<file path="src/rtl/data_mem_pkg.sv">
// Shared definitions for the CPU data-port to SRAM-bus bridge: access size codes,
// bridge FSM states and request legality helpers.
package data_mem_pkg;

  localparam logic [2:0] SZ_B  = 3'b000;
  localparam logic [2:0] SZ_H  = 3'b001;
  localparam logic [2:0] SZ_W  = 3'b010;
  localparam logic [2:0] SZ_BU = 3'b100;
  localparam logic [2:0] SZ_HU = 3'b101;

  typedef enum logic [1:0] {
    ST_IDLE  = 2'd0,
    ST_ISSUE = 2'd1,
    ST_WAIT  = 2'd2,
    ST_DONE  = 2'd3
  } state_t;

  // Bits needed for a counter that reaches TIMEOUT-1.
  function automatic int unsigned timer_width(input int unsigned limit);
    return (limit < 32'd2) ? 32'd1 : $clog2(limit + 32'd1);
  endfunction

  // Unsigned variants exist only for loads.
  function automatic logic size_legal(input logic we, input logic [2:0] size);
    logic ok;
    case (size)
      SZ_B, SZ_H, SZ_W: ok = 1'b1;
      SZ_BU, SZ_HU:     ok = ~we;
      default:          ok = 1'b0;
    endcase
    return ok;
  endfunction

  function automatic logic size_aligned(input logic [2:0] size, input logic [1:0] off);
    logic ok;
    case (size)
      SZ_H, SZ_HU: ok = (off[0] == 1'b0);
      SZ_W:        ok = (off == 2'b00);
      default:     ok = 1'b1;
    endcase
    return ok;
  endfunction

endpackage

</file>
<file path="src/rtl/mem_load_ext.sv">
// Load data path: picks the addressed byte/half from the bus word and sign- or
// zero-extends it according to the access size.
module mem_load_ext
  import data_mem_pkg::*;
(
  input  logic [31:0] rdata_i,
  input  logic [1:0]  off_i,
  input  logic [2:0]  size_i,
  output logic [31:0] data_o
);

  logic [7:0]  lane_b;
  logic [15:0] lane_h;

  always_comb begin
    lane_b = 8'h00;
    case (off_i)
      2'd0:    lane_b = rdata_i[7:0];
      2'd1:    lane_b = rdata_i[15:8];
      2'd2:    lane_b = rdata_i[23:16];
      default: lane_b = rdata_i[31:24];
    endcase
  end

  assign lane_h = off_i[1] ? rdata_i[31:16] : rdata_i[15:0];

  always_comb begin
    data_o = rdata_i;
    case (size_i)
      SZ_B:    data_o = {{24{lane_b[7]}}, lane_b};
      SZ_BU:   data_o = {24'h000000, lane_b};
      SZ_H:    data_o = {{16{lane_h[15]}}, lane_h};
      SZ_HU:   data_o = {16'h0000, lane_h};
      SZ_W:    data_o = rdata_i;
      default: data_o = rdata_i;
    endcase
  end

endmodule

</file>
<file path="src/rtl/data_mem_bridge.sv">
// Bridge between the single-cycle CPU data port and a handshaked, variable-latency
// SRAM bus: stalls the CPU, aligns stores, extends loads, flags bad accesses/timeouts.
module data_mem_bridge
  import data_mem_pkg::*;
#(
  parameter int unsigned DATA_WIDTH = 32,
  parameter int unsigned TIMEOUT    = 255
) (
  input  logic                  clk,
  input  logic                  rst,
  input  logic                  cpu_req,
  input  logic                  cpu_we,
  input  logic [2:0]            cpu_size,
  input  logic [DATA_WIDTH-1:0] cpu_addr,
  input  logic [DATA_WIDTH-1:0] cpu_wdata,
  output logic [DATA_WIDTH-1:0] cpu_rdata,
  output logic                  cpu_stall,
  output logic                  cpu_err,
  output logic                  mem_req,
  output logic                  mem_we,
  output logic [DATA_WIDTH-1:0] mem_addr,
  output logic [DATA_WIDTH-1:0] mem_wdata,
  output logic [3:0]            mem_wstrb,
  input  logic                  mem_gnt,
  input  logic                  mem_rvalid,
  input  logic [DATA_WIDTH-1:0] mem_rdata
);

  localparam int unsigned   TW   = timer_width(TIMEOUT);
  localparam logic [TW-1:0] TMAX = TW'(TIMEOUT - 32'd1);

  state_t        state_q, state_d;
  logic [TW-1:0] timer_q, timer_d;
  logic [31:0]   addr_q, addr_d;
  logic          we_q, we_d;
  logic [2:0]    size_q, size_d;
  logic [31:0]   wdata_q, wdata_d;
  logic [3:0]    wstrb_q, wstrb_d;
  logic          mem_req_q, mem_req_d;
  logic          err_q, err_d;
  logic [31:0]   rdata_q, rdata_d;

  logic          req_ok;
  logic [3:0]    st_strb;
  logic [31:0]   st_data;
  logic [31:0]   ld_data;

  assign req_ok = size_legal(cpu_we, cpu_size) & size_aligned(cpu_size, cpu_addr[1:0]);

  // Store lane replication and byte strobes, computed from the live CPU request.
  always_comb begin
    st_strb = 4'b0000;
    st_data = cpu_wdata;
    if (cpu_we) begin
      case (cpu_size)
        SZ_B: begin
          st_strb = 4'b0001 << cpu_addr[1:0];
          st_data = {4{cpu_wdata[7:0]}};
        end
        SZ_H: begin
          st_strb = 4'b0011 << cpu_addr[1:0];
          st_data = {2{cpu_wdata[15:0]}};
        end
        SZ_W:    st_strb = 4'b1111;
        default: st_strb = 4'b0000;
      endcase
    end else begin
      st_strb = 4'b0000;
    end
  end

  mem_load_ext u_load_ext (
    .rdata_i (mem_rdata),
    .off_i   (addr_q[1:0]),
    .size_i  (size_q),
    .data_o  (ld_data)
  );

  // Next-state logic; a real response takes priority over a timeout in the same cycle.
  always_comb begin
    state_d = state_q;
    timer_d = timer_q;
    addr_d  = addr_q;
    we_d    = we_q;
    size_d  = size_q;
    wdata_d = wdata_q;
    wstrb_d = wstrb_q;
    err_d   = 1'b0;
    rdata_d = rdata_q;
    case (state_q)
      ST_IDLE: begin
        if (cpu_req && req_ok) begin
          state_d = ST_ISSUE;
          timer_d = '0;
          addr_d  = cpu_addr;
          we_d    = cpu_we;
          size_d  = cpu_size;
          wdata_d = st_data;
          wstrb_d = st_strb;
        end else if (cpu_req) begin
          err_d = 1'b1;
        end else begin
          state_d = ST_IDLE;
        end
      end
      ST_ISSUE, ST_WAIT: begin
        timer_d = timer_q + 1'b1;
        if (mem_rvalid && (mem_gnt || state_q == ST_WAIT)) begin
          state_d = ST_DONE;
          rdata_d = we_q ? rdata_q : ld_data;
        end else if (timer_q == TMAX) begin
          state_d = ST_DONE;
          err_d   = 1'b1;
          rdata_d = 32'h0000_0000;
        end else if (mem_gnt) begin
          state_d = ST_WAIT;
        end else begin
          state_d = state_q;
        end
      end
      ST_DONE: begin
        state_d = ST_IDLE;
        timer_d = '0;
      end
      default: state_d = ST_IDLE;
    endcase
    mem_req_d = (state_d == ST_ISSUE);
  end

  // State and captured-request registers.
  always_ff @(posedge clk) begin
    if (!rst) begin
      state_q   <= ST_IDLE;
      timer_q   <= '0;
      addr_q    <= 32'h0000_0000;
      we_q      <= 1'b0;
      size_q    <= 3'b000;
      wdata_q   <= 32'h0000_0000;
      wstrb_q   <= 4'b0000;
      mem_req_q <= 1'b0;
      err_q     <= 1'b0;
      rdata_q   <= 32'h0000_0000;
    end else begin
      state_q   <= state_d;
      timer_q   <= timer_d;
      addr_q    <= addr_d;
      we_q      <= we_d;
      size_q    <= size_d;
      wdata_q   <= wdata_d;
      wstrb_q   <= wstrb_d;
      mem_req_q <= mem_req_d;
      err_q     <= err_d;
      rdata_q   <= rdata_d;
    end
  end

  assign cpu_stall = (state_q == ST_IDLE && cpu_req && req_ok) ||
                     (state_q == ST_ISSUE) || (state_q == ST_WAIT);
  assign cpu_err   = err_q;
  assign cpu_rdata = rdata_q;
  assign mem_req   = mem_req_q;
  assign mem_we    = we_q;
  assign mem_addr  = {addr_q[31:2], 2'b00};
  assign mem_wdata = wdata_q;
  assign mem_wstrb = wstrb_q;

endmodule
</file>
<file path="config.mk">
export PLATFORM = asap7
export DESIGN_NAME = data_mem_bridge
export DESIGN_NICKNAME = d
export VERILOG_FILES = /design/src/rtl/data_mem_pkg.sv /design/src/rtl/mem_load_ext.sv /design/src/rtl/data_mem_bridge.sv
export SDC_FILE = /design/constraint.sdc
export NUM_CORES = 1
export LEC_CHECK = 0
export ABC_AREA = 1
export BUFFER_PORTS_ARGS = -buffer_cell BUFx2_ASAP7_75t_R
export CAP_MARGIN = 10
export CORE_AREA = 1.2 1.2 24.6 13.2
export CORNER = TC
export CTS_BUF_LIST = BUFx2_ASAP7_75t_R BUFx4_ASAP7_75t_R BUFx8_ASAP7_75t_R
export DETAILED_ROUTE_END_ITERATION = 8
export DIE_AREA = 0 0 25.8 14.4
export GPL_TIMING_DRIVEN = 0
export SLEW_MARGIN = 40
export SYNTH_ARGS = -nofsm -noshare
export SYNTH_HDL_FRONTEND = slang
export SYNTH_SLANG_ARGS = --single-unit
</file>
<file path="constraint.sdc">
# times in ps, capacitances in fF
create_clock -name clk -period 560 [get_ports clk]
set_input_delay 84 -clock clk [delete_from_list [all_inputs] [get_ports clk]]
set_output_delay 84 -clock clk [all_outputs]
set_load 0.5 [all_outputs]
</file>
# Word level (Yosys, flattened, before mapping)
# Index checks and enable logic that the tools add are counted.
# W data, S select, Z words.
dict set report totals {
  ff_bits 116
  output_inout_bits 104
  input_bits 105
  word_cells 76
}
dict set report classes {
  bitwise 3
  n_addsub 1
  mux 25
  n_eq_ne 16
  n_shift 2
  reduce_logical 19
}
# cell n
set op_table {}
lappend op_table {{$mux W32} 4}
lappend op_table {{$pmux W32 S4} 1}
lappend op_table {{$pmux W32 S2} 1}
lappend op_table {{$pmux W8 S3} 2}
lappend op_table {{$mux W16} 1}
lappend op_table {{$eq A3 B3 Y1 const B} 4}
lappend op_table {{$pmux W4 S3} 1}
lappend op_table {{$mux W2} 5}
lappend op_table {{$add A8 B1 Y8 const B} 1}
lappend op_table {{$eq A8 B8 Y1 const B} 1}
lappend op_table {{$mux W8} 1}
lappend op_table {{$eq A2 B1 Y1 const B} 3}
lappend op_table {{$eq A2 B2 Y1 const B} 3}
lappend op_table {{$eq A3 B1 Y1 const B} 2}
lappend op_table {{$logic_not A2 Y1} 3}
lappend op_table {{$logic_not A3 Y1} 2}
lappend op_table {{$pmux W1 S2} 3}
lappend op_table {{$pmux W2 S3} 1}
lappend op_table {{$reduce_or A2 Y1} 3}
lappend op_table {{$logic_and A1 B1 Y1} 4}
lappend op_table {{$mux W1} 4}
lappend op_table {{$mux W4} 1}
lappend op_table {{$ne A2 B2 Y1 const B} 2}
lappend op_table {{$shl A1 B2 Y4 const A} 1}
lappend op_table {{9 further kinds} 12}

# Depth between registers and ports, before layout
# Gate-level depths: netlist of run 1.
dict set report logic_depth {
  word_depth 8
  mapped_depth 10
  depth_no_buf 7
}

# Hierarchy
# Synthesis of run 1 repeated with hierarchy kept, for this count alone.
dict set report unflattened {
  hier_cells 957
  hier_area_um2 115.824
}
# mod seq_area_each_um2 area_each_um2 cells_per_inst instances
set by_module_without_submodules {}
lappend by_module_without_submodules {data_mem_bridge 33.826 101.302 816 1}
lappend by_module_without_submodules {mem_load_ext 0.000 14.522 141 1}

# Worst setup path before layout of run 1
# OpenSTA, ideal clock, no wires.
dict set report synth_path {
  path_type {in2out}
  from {input cpu_addr[1]}
  to {output cpu_stall}
  cell_stages 8
  setup_slack_ps 233.1
  n_path_buf 3
  t_arrival_ps 242.9
  t_required_ps 476.0
  cell_sequence {BUFx2 > OAI21x1 > NAND2x1 > AOI21x1 > NAND2x2 > BUFx12f > BUFx3 > NAND2x1}
}
dict set report synth_via {
  elab_chain_cells 6
}
# item line_no
set synth_rtl {}
lappend synth_rtl {{start, declared} data_mem_bridge.sv:14} ;# input logic [DATA_WIDTH-1:0] cpu_addr,
lappend synth_rtl {{$logic_not A2 Y1} data_mem_pkg.sv:38} ;# SZ_W: ok = (off == 2'b00);
lappend synth_rtl {{$pmux W1 S2} data_mem_pkg.sv:36} ;# case (size)
lappend synth_rtl {{$and A1 B1 Y1} data_mem_bridge.sv:48} ;# assign req_ok = size_legal(cpu_we, cpu_size) & size_aligned(cpu_size, cpu_addr[1:0]);
lappend synth_rtl {{$logic_and A1 B1 Y1} data_mem_bridge.sv:157} ;# assign cpu_stall = (state_q == ST_IDLE && cpu_req && req_ok) ||
lappend synth_rtl {{$logic_or A1 B1 Y1} data_mem_bridge.sv:157}
lappend synth_rtl {{$logic_or A1 B1 Y1} data_mem_bridge.sv:158} ;# (state_q == ST_ISSUE) || (state_q == ST_WAIT);
lappend synth_rtl {{end, declared} data_mem_bridge.sv:17} ;# output logic cpu_stall,
# Every way passes these cells.

# Worst setup path in the final report of run 1
dict set report layout_path {
  from {input cpu_size[1]}
  to {output cpu_stall}
}
dict set report layout_via {
  elab_chain_cells 7
  word_cells_on_any_way 14
  classes_between {eq/ne: 4; mux: 2; bitwise: 1; reduce/logical: 7}
}
# item line_no
set layout_rtl {}
lappend layout_rtl {{start, declared} data_mem_bridge.sv:13} ;# input logic [2:0] cpu_size,
lappend layout_rtl {{$eq A3 B2 Y1, or another cell as far along} {data_mem_pkg.sv:26, data_mem_pkg.sv:36}}
lappend layout_rtl {{$reduce_or A3 Y1, or another cell as far along} data_mem_pkg.sv:26} ;# case (size)
lappend layout_rtl {{$pmux W1 S2 (on tied branches)} {data_mem_pkg.sv:26, data_mem_pkg.sv:36}}
lappend layout_rtl {{$and A1 B1 Y1 (*)} data_mem_bridge.sv:48}
lappend layout_rtl {{$logic_and A1 B1 Y1 (*)} data_mem_bridge.sv:157}
lappend layout_rtl {{$logic_or A1 B1 Y1 (*)} data_mem_bridge.sv:157}
lappend layout_rtl {{$logic_or A1 B1 Y1 (*)} data_mem_bridge.sv:158}
# Mark *: on every way between the ends. The rest lies on a longest branch, timed or not.

==> key figures, run 1 <==
Timing
  • Hold slack: ~43 ps
  • Final Max Tran Viols: 0
  • RSZ-0062 raised after global routing: no
  • Fmax: roughly 2500 MHz
  • Skew final: slightly above 7 ps
  • Tightest Pin Transition: about 120 ps
  • Hold Vio Cnt, Final: 0
  • Slew HR: between 60% and 70%
  • TNS Setup: 0 ps
  • Final setup violation count: 0
  • Period utilization: a little over two thirds
  • Tmin final: about 400 ps

Synthesis
  • Synthesized flop and latch total: 116
  • Post-synth top area share: 33.8%
  • Simple-Gate Fraction of Synth Area: 12.8%
  • Top cells by area, synth: DFFHQNx1, AOI21x1, OAI21x1
  • Syn Std Cell Area: 99.9 um^2
  • Syn_area_per_cell: 0.121 um^2
  • Syn. warnings: 1
  • Synth area leader: DFFHQNx1
  • Sequential-to-total area share from yosys stat: between 30% and 40%
  • Post-synthesis xor/xnor area fraction: 0.160%
  • Netlist cell types: 32
  • Compound-Gate Fraction of Synth Area: between 30% and 40%
  • Largest family of logic cells by synthesized area: compound AO/OA/AOI/OAI gates
  • Adder-Cell Fraction of Synth Area: 0%
  • Syn Inst Count: approximately 830

Clock network
  • CTS tree: built
  • Resized cells post-CTS: 0
  • Clk pin slew, worst setup/hold paths: 14 ps
  • CTS HTree Levels: 4
  • Post-CTS setup buffers: 0
  • Root Driver: BUFx8
  • Clock sink count: around 120
  • CTS buffer count: 17
  • CTS Hold Bufs: 0
  • Latest clock arrival within the worst-skew pair: between 60 and 70 ps
  • Clk buf depth: 2

Finish
  • # fillers: 1,498
  • Diodes inserted: 0
  • Multi-input gate area: roughly 50 um^2
  • Layout area overhead: 21.6%
  • Fin nets: approximately 1,200
  • Register Area: roughly 34 um^2
  • Most common cell after layout, fill and taps aside: BUFx2
  • Fraction of layout cells with a size suffix above 1: 42.7%
  • Commonest cells after routing, fill and taps aside: BUFx2, INVx1, AOI21x1

Critical path
  • CP max stage delay: 32 ps
  • Critical Path RT: approximately 480 ps
  • Worst setup EP type: output pin
  • Max FO, Critical Path: 10
  • Worst setup SP type: input pin
  • Critical path type: in -> out
  • Worst path cell trace: BUFx2 > INVx2 > NAND2x2 > OAI21x1 > AOI21x1 > NAND2x2 > BUFx12f > BUFx3 > NAND2x1 > BUFx2
  • CP max-delay cell: BUFx3
  • WP data arrival: a little over 300 ps

Floorplan
  • Die area: 372 um^2
  • FP Rows: 43
  • DIE WIDTH: 25.8 um
  • Io pins: 209
  • DIE HEIGHT: 14.4 um
  • Initial core utilization: 36.9%
  • Core ar.: roughly 270 um^2

GRT
  • Vias in the first global route: 7,569
  • First-pass GRT wire length: 3900 um
  • Remaining Overflow, GRT: 0
  • Largest net degree at the start of global routing: 17
  • Gr usage total: 8.38%

Drt
  • Via count of the routed design: between 7,000 and 8,000
  • Final ANT Viol Nets: 0
  • First-pass DRT Iterations: 4
  • Vias/cell: 6.76
  • Wire length after detailed routing: 2540 um
  • DRT iter0 DRCs: slightly above 100
  • Per-cell routed wire length: around 2.2 um
  • Drt drc: 0

Power and ir drop
  • Leakage power: around 120 nW
  • Max VDD drop: between 2000 and 2500 uV
  • Pwr Total: a little under 0.7 mW
  • P per Cell Area: around 5600 nW/um^2

Flow run
  • Maxcap violations: 0

Worst hold path
  • Hold Path Class: in -> reg

Outcome
  • Status: finished, final reports clean

Placed design
  • Final GP Congestion: between 0.5 and 0.6
  • I/O Buffers: a little over 200
  • DP HPWL: ~2100 um
worst max-delay path: cells and delay by family:
kind / cells / cell delay, ps
AO/OA/AOI/OAI: 2 / 43
AND/OR/NAND/NOR: 3 / 52
buffers and inverters: 5 / 122
power by group:
part | internal [mW] | switching, mW | total, mW
Sequential | 0.272 | 0.0116 | 0.284
Clock | 0.131 | 0.0936 | 0.225
Combinational | 0.0820 | 0.0903 | 0.172
Total | 0.485 | 0.195 | 0.681
logic make-up (layout without fill, tap and decap cells):
kind of cell | after synthesis | after routing
DFF | 116 | 116
buffers and inverters | 233 | 467
and+or+nand+nor | 138 | 138
AOI/OAI and AO/OA | 338 | 338
other | 1 | 2
xor gates and xnor gates | 1 | 1
layer usage:
metal | GRT usage, % | up-vias | wire length [um]
M1 | - | 3078 | -
M4 | 3.00 | 181 | 155
M5 | 4.72 | 0 | 228
M6 | 0 | 0 | 0
M3 | 16.0 | 389 | 1170
M2 | 17.4 | 4112 | 985
M7 | 0 | - | 0
flip-flops by register name, indices dropped and copies added, names as in the netlist:
register / count
mem_wstrb: 4
mem_wdata: 32
cpu_rdata: 32
timer_q: 8
cpu_err: 1
addr_q: 32
mem_req: 1
size_q: 3
mem_we: 1
state_q: 2
synthesized netlist by cell type, drive strengths merged:
cell    number
NOR3         2
TIELO        1
OAI22        3
OR2          2
NOR2        29
BUF         87
AO21        31
OR3          2
INV        146
NAND2       49
NAND3        4
AOI211       2
XNOR2        1
OAI21       92
AO22         3
AO32         1
AOI22        8
AND4         1
OA21        80
AND2        39
AOI21      118
AND3        10
DFFHQN     116
per-stage QoR:
stage          std cells  area [um^2]  utilization, %  worst slack (ps)
2_1_floorplan        828          100               -               233
3_3_place_gp        1118          117            43.3               171
3_5_place_dp        1118          117            43.3               167
4_1_cts             1148          122            44.9               168
5_1_grt             1148          122            44.9               156
6_report            1148          122            44.9               168
area by class of cell:
cell class,count,area share [%]
multi-input cells,477,41.8
flip-flops and latches,116,27.8
repair buffers,204,12.2
plain buffers,87,7.26
inverters,146,5.35
clock buffers,25,3.18
well taps,86,2.06
clock inverters,5,0.264
tie cells,2,0.0720
final timing paths:
check,startpoint,end,slack (ps),cells after the start
worst min register to register,cpu_rdata[15],cpu_rdata[15],63,3
worst min-delay path,cpu_addr[26],addr_q[26],43,2
worst max register to register,state_q[0],cpu_rdata[30],282,7
worst max-delay path,cpu_size[1],cpu_stall,168,10
Power figures use the tool's default switching activity.
==> inputs of run 2 (changes only) <==
==> constraint.sdc (replaced) <==
# times in ps, capacitances in fF
create_clock -name clk -period 360 [get_ports clk]
set_input_delay 54 -clock clk [delete_from_list [all_inputs] [get_ports clk]]
set_output_delay 54 -clock clk [all_outputs]
set_load 0.5 [all_outputs]
==> key figures, run 2 (synthesis results as in run 1) <==
Outcome
  • Status: finished, final reports clean

Critical path
  • Worst setup SP type: flop
  • Max FO, Critical Path: 10 (unchanged)
  • Worst setup EP type: output pin
  • WP data arrival: 288 ps (-20 ps)
  • CP Launch Point: state_q[1]
  • Critical path type: reg -> out
  • Reg2reg start: state_q[0]
  • Critical Path RT: 306 ps (-170 ps)

Placed design
  • Post-Place Cells: 1,118 (unchanged)
  • DP HPWL: 2080 um (unchanged)
  • Final GP Congestion: 0.559 (unchanged)
  • I/O Buffers: 204 (unchanged)
  • Cell Area, Placed: 117 um^2 (unchanged)

Drt
  • Vias/cell: 6.76 (about the same)
  • Wire length after detailed routing: 2550 um (about the same)
  • Final ANT Viol Nets: 0 (unchanged)
  • First-pass DRT Iterations: 4 (unchanged)
  • Via count of the routed design: 7,770 (+0.13%)
  • DRT iter0 DRCs: 106 (+3.9%)
  • Per-cell routed wire length: 2.21 um (about the same)
  • Drt drc: 0 (unchanged)

GRT
  • Largest net degree at the start of global routing: 17 (unchanged)
  • Vias in the first global route: 7,569 (unchanged)
  • Remaining Overflow, GRT: 0 (unchanged)
  • First-pass GRT wire length: 3900 um (unchanged)
  • Gr usage total: 8.38% (unchanged)

Timing
  • RSZ-0062 raised after global routing: no
  • Period utilization: between 90% and 100%
  • Final Max Tran Viols: 0 (unchanged)
  • Fmax: roughly 2900 MHz
  • Tightest Pin Transition: 116 ps (-0.329 ps)
  • Hold Vio Cnt, Final: 0 (unchanged)
  • Skew final: 7.25 ps (+0.0146 ps)
  • Slew HR: 63.8% (+0.10 points)
  • TNS Setup: 0 ps (unchanged)
  • Final setup violation count: 0 (unchanged)
  • Tmin final: around 340 ps

Floorplan
  • DIE HEIGHT: 14.4 um (unchanged)
  • FP Rows: 43 (unchanged)
  • Io pins: 209 (unchanged)
  • Die area: 372 um^2 (unchanged)
  • Core ar.: 271 um^2 (unchanged)
  • Initial core utilization: 36.9% (unchanged)
  • DIE WIDTH: 25.8 um (unchanged)

Clock network
  • CTS tree: built
  • Clk buf depth: 2 (unchanged)
  • CTS Hold Bufs: 0 (unchanged)
  • Latest clock arrival within the worst-skew pair: 66 ps (about the same)
  • Root Driver: BUFx8
  • Clock sink count: 116 (unchanged)
  • CTS buffer count: 17 (unchanged)
  • CTS HTree Levels: 4 (unchanged)
  • Clk pin slew, worst setup/hold paths: 14 ps (about the same)

Worst hold path
  • Hold Crit Start: cpu_addr[26]
  • Hold Path Class: in -> reg

Power and ir drop
  • P per Cell Area: 8710 nW/um^2 (+55%)
  • Leakage power: 117 nW (+0.30%)
  • Max VDD drop: 3170 uV (+56%)
  • Pwr Total: 1.06 mW (+56%)

Finish
  • Layout area overhead: 21.8%
  • Fin area: 122 um^2 (+0.14%)
  • Commonest cells after routing, fill and taps aside: BUFx2, INVx1, AOI21x1
  • Fin nets: 1,158 (+0.17%)
  • # fillers: 1,499 (+0.067%)
  • Most common cell after layout, fill and taps aside: BUFx2
  • Non-filler cells, final: 1,150 (+0.17%)
  • Diodes inserted: 0 (unchanged)
  • Fraction of layout cells with a size suffix above 1: 42.8% (+0.11 points)

Flow run
  • Maxcap violations: 0 (unchanged)
## run 2: what timing repair did
action / 4_1_cts / 5_1_grt
setup buffers: 0 / 2
setup endpoints to repair: 0 / 1
resized for setup: 0 / 0
hold endpoints to repair: 0 / 0
## run 2: cell type report
| type | count | area, um^2 | area share, % |
|---|---|---|---|
| Buffer | 87 | 8.82 | 7.25 |
| Clock buffer | 25 | 3.86 | 3.17 |
| Clock inverter | 5 | 0.321 | 0.264 |
| Inverter | 146 | 6.50 | 5.34 |
| Multi-Input combinational cell | 477 | 50.8 | 41.7 |
| Sequential cell | 116 | 33.8 | 27.8 |
| Tap cell | 86 | 2.51 | 2.06 |
| Tie cell | 2 | 0.0875 | 0.0719 |
| Timing Repair Buffer | 206 | 15.0 | 12.4 |
## run 2: worst max-delay path, cell delays in order (launching register included)
cell and delay (ps):
DFFHQNx1 55, NAND2x1 26, NOR2x1 22, NAND2x2 23, BUFx12f 27, BUFx3 32
NAND2x1 12, BUFx2 20
## run 2: path summary, 6_finish.rpt
kind                            depth (start not counted)            end  slack (ps)
worst max register to register                          8  cpu_rdata[30]          71
worst min register to register                          3  cpu_rdata[15]          63
worst min-delay path                                    2     addr_q[26]          13
worst max-delay path                                    7      cpu_stall          18
## run 2: stage by stage
step           util, %  setup WS [ps]  hold WS (ps)
2_1_floorplan        -           93.1          54.5
4_1_cts           44.9           5.41          11.4
6_report          44.9           17.8          13.0
5_1_grt           44.9           3.13          7.63
3_3_place_gp      43.3           30.8          63.0
3_5_place_dp      43.3           27.3          63.2
## run 2: per-layer routing
| layer | global-route usage, % | vias up | wire length [um] |
|---|---|---|---|
| M7 | 0 | - | 0 |
| M6 | 0 | 0 | 0 |
| M5 | 4.72 | 0 | 227 |
| M4 | 3.00 | 181 | 157 |
| M3 | 16.0 | 392 | 1180 |
| M2 | 17.4 | 4115 | 981 |
| M1 | - | 3082 | - |
## run 2: power by group
group | total, mW | leakage, nW | internal, mW | switching [mW]
clock | 0.350 | 5.42 | 0.204 | 0.146
combinational | 0.269 | 85.5 | 0.128 | 0.141
sequential | 0.441 | 25.8 | 0.423 | 0.0178
==> inputs of run 3 (changes only) <==
--- a/config.mk
+++ b/config.mk
@@ -5,14 +5,13 @@
 export SDC_FILE = /design/constraint.sdc
 export NUM_CORES = 1
 export LEC_CHECK = 0
-export ABC_AREA = 1
 export BUFFER_PORTS_ARGS = -buffer_cell BUFx2_ASAP7_75t_R
 export CAP_MARGIN = 10
-export CORE_AREA = 1.2 1.2 24.6 13.2
+export CORE_AREA = 1.2 1.2 22.8 12.3
 export CORNER = TC
 export CTS_BUF_LIST = BUFx2_ASAP7_75t_R BUFx4_ASAP7_75t_R BUFx8_ASAP7_75t_R
 export DETAILED_ROUTE_END_ITERATION = 8
-export DIE_AREA = 0 0 25.8 14.4
+export DIE_AREA = 0 0 24 13.5
 export GPL_TIMING_DRIVEN = 0
 export SLEW_MARGIN = 40
 export SYNTH_ARGS = -nofsm -noshare
==> key figures, run 3 <==
Floorplan
  • DIE WIDTH: 24 um (-7.0%)
  • Initial core utilization: 36.7% (-0.15 points)
  • Die area: 324 um^2 (-13%)
  • Io pins: 209 (unchanged)
  • Core ar.: 233 um^2 (-14%)
  • DIE HEIGHT: 13.5 um (-6.3%)
  • FP Rows: 40 (-7.0%)

Critical path
  • Reg2reg setup slack: 61 ps (-10 ps)
  • CP max-delay cell: AOI211x1
  • WP data arrival: 286 ps (-3 ps)
  • Max FO, Critical Path: 10 (unchanged)
  • CP Capture Point: cpu_stall
  • Reg2reg start: state_q[0]
  • CP top delay family: compound AO/OA/AOI/OAI gates
  • Worst setup EP type: output pin
  • R2R Path End: mem_wdata[25]
  • Reg2Reg Depth: 7 (-1)
  • Critical path type: in -> out
  • Crit-path most repeated cell: BUFx2
  • Critical Path RT: 306 ps (about the same)
  • CP bufs+invs: 2 (-1)
  • CP max stage delay: 67 ps (+12 ps)
  • CP Depth: 6 (-1)
  • Worst path cell trace: BUFx2 > OR4x1 > NAND2x2 > AOI211x1 > AOI21x1 > BUFx2
  • CP Launch Point: cpu_addr[1]
  • Worst setup SP type: input pin

Placed design
  • Final GP Congestion: 0.580 (+3.7%)
  • Post-Place Cells: 994 (-11%)
  • Post-Place Worst Slack: 18.7 ps (-8.64 ps)
  • I/O Buffers: 206 (+0.98%)
  • DP HPWL: 2120 um (+1.9%)

Finish
  • Layout area overhead: 25.4%
  • Fraction of layout cells with a size suffix above 1: 51.9% (+9.1 points)
  • Commonest cells after routing, fill and taps aside: BUFx2, INVx1, DFFHQNx1
  • Non-filler cells, final: 1,026 (-11%)
  • Diodes inserted: 0 (unchanged)
  • Most common cell after layout, fill and taps aside: BUFx2
  • Fin nets: 1,038 (-10%)

Drt
  • Vias/cell: 7.49 (+11%)
  • Per-cell routed wire length: 2.61 um (+18%)
  • Wire length after detailed routing: 2680 um (+5.2%)
  • First-pass DRT Iterations: 4 (unchanged)
  • Drt drc: 0 (unchanged)
  • Final ANT Viol Nets: 0 (unchanged)
  • DRT iter0 DRCs: 194 (+83%)
  • Via count of the routed design: 7,689 (-1.0%)

Timing
  • Final setup violation count: 0 (unchanged)
  • PnR worst setup slack: 20.5 ps (+2.66 ps)
  • Hold slack: 23.3 ps (+10.3 ps)
  • Final Max Tran Viols: 0 (unchanged)
  • Hold Vio Cnt, Final: 0 (unchanged)
  • TNS Setup: 0 ps (unchanged)
  • Slew HR: 65.7% (+1.9 points)
  • Period utilization: 94.3% (-0.74 points)
  • RSZ-0062 raised after global routing: no
  • Tightest Pin Transition: 110 ps (-6.09 ps)
  • Fmax: 2950 MHz (+0.78%)
  • Tmin final: 340 ps (-2.66 ps)
  • Skew final: 3.48 ps (-3.77 ps)

Synthesis
  • Synth area leader: DFFHQNx1
  • Syn_area_per_cell: 0.121 um^2 (about the same)
  • Synthesized flop and latch total: 116 (unchanged)
  • Syn Inst Count: 707 (-15%)
  • Most common flop cell mapped by yosys: DFFHQNx1
  • Syn. warnings: 1 (unchanged)
  • Async SR Flop Fraction: 0% (unchanged)
  • Sequential-to-total area share from yosys stat: 39.6% (+5.7 points)
  • Top cells by area, synth: DFFHQNx1, AO21x1, OA211x2
  • Post-synth top area share: 39.6% (+5.7 points)
  • Count leader, synth: INVx1
  • Netlist cell types: 34 (+6.3%)
  • Synth cell count leaders: INVx1, DFFHQNx1, AO21x1, BUFx2, OA211x2
  • Syn Std Cell Area: 85.5 um^2 (-14%)

Clock network
  • CTS buffer count: 17 (unchanged)
  • Clk pin slew, worst setup/hold paths: 14 ps (about the same)
  • Root Driver: BUFx8
  • CTS tree: built
  • Clock sink count: 116 (unchanged)
  • CTS Hold Bufs: 0 (unchanged)
  • Latest clock arrival within the worst-skew pair: 62 ps (-4 ps)
  • Post-CTS setup buffers: 0 (unchanged)
  • Clk buf depth: 2 (unchanged)
  • CTS HTree Levels: 4 (unchanged)
  • Resized cells post-CTS: 0 (unchanged)

Power and ir drop
  • Leakage power: 102 nW (-13%)
  • P per Cell Area: 9510 nW/um^2 (+9.2%)
  • Max VDD drop: 4070 uV (+29%)

GRT
  • Gr usage total: 9.85% (+1.5 points)
  • Largest net degree at the start of global routing: 17 (unchanged)
  • Vias in the first global route: 6,665 (-12%)
  • First-pass GRT wire length: 3880 um (-0.33%)
  • Remaining Overflow, GRT: 0 (unchanged)

Outcome
  • Status: finished, final reports clean

Worst hold path
  • Hold Path Class: in -> reg
  • Hold Crit Start: cpu_addr[27]

Flow run
  • Maxcap violations: 0 (unchanged)
## run 3: changes by cell type after synthesis, sizes merged, moves of 10 or more
cell and delta:
OAI21 -87, NAND2 -39, AO21 +84, OA21 -38, AO32 +35, AND2 +11, NOR2 -24, AO221 +10
INV -28, AOI21 -116, OA211 +60
## run 3: layout make-up
cell class              count  area [um^2]
plain buffers              86         6.55
clock buffers              28         4.08
clock inverters             4        0.262
fillers                  1249          125
inverters                 118         5.18
multi-input cells         386         39.9
flip-flops and latches    116         33.8
well taps                  80         2.33
tie cells                   2       0.0875
repair buffers            206         15.0
## run 3: per-stage QoR
stage	power, mW	instance area [um^2]	utilization (%)
after floorplan	0.598	85.6	-
after global placement	0.671	103	44.2
after detailed placement	0.671	103	44.2
after CTS	1.02	107	46.1
after global routing	1.05	107	46.1
final	1.02	107	46.1
## run 3: cells by family (layout without fill, tap and decap cells)
kind of cell / Yosys count / in the layout / share of synthesized area [%]
DFF: 116 / 116 / 39.6
buffers and inverters: 204 / 442 / 13.7
and+or+nand+nor: 98 / 98 / 10.4
AOI/OAI and AO/OA: 286 / 286 / 35.9
xor gates and xnor gates: 2 / 2 / 0.375
other: 1 / 2 / 0.0512
## run 3: report_power, final
part | switching, mW | internal [mW]
Clock | 0.148 | 0.211
Combinational | 0.109 | 0.128
Sequential | 0.00778 | 0.417
## run 3: worst min-delay path by stage
stage | to | slack [ps] | cells past startpoint
2_1_floorplan | mem_wstrb[0] | 59 | 1
3_3_place_gp | mem_wstrb[2] | 62 | 1
3_5_place_dp | mem_wstrb[2] | 62 | 1
4_1_cts | addr_q[27] | 19 | 2
5_1_grt | addr_q[27] | 18 | 2
6_report | addr_q[27] | 23 | 2
## run 3: layer usage
layer	vias to the layer above	wire length [um]	global-route usage [%]
M1	2880	-	-
M2	4051	1260	27.0
M3	602	902	13.2
M4	156	351	4.97
M5	0	161	3.95
M6	0	0	0
M7	-	0	0
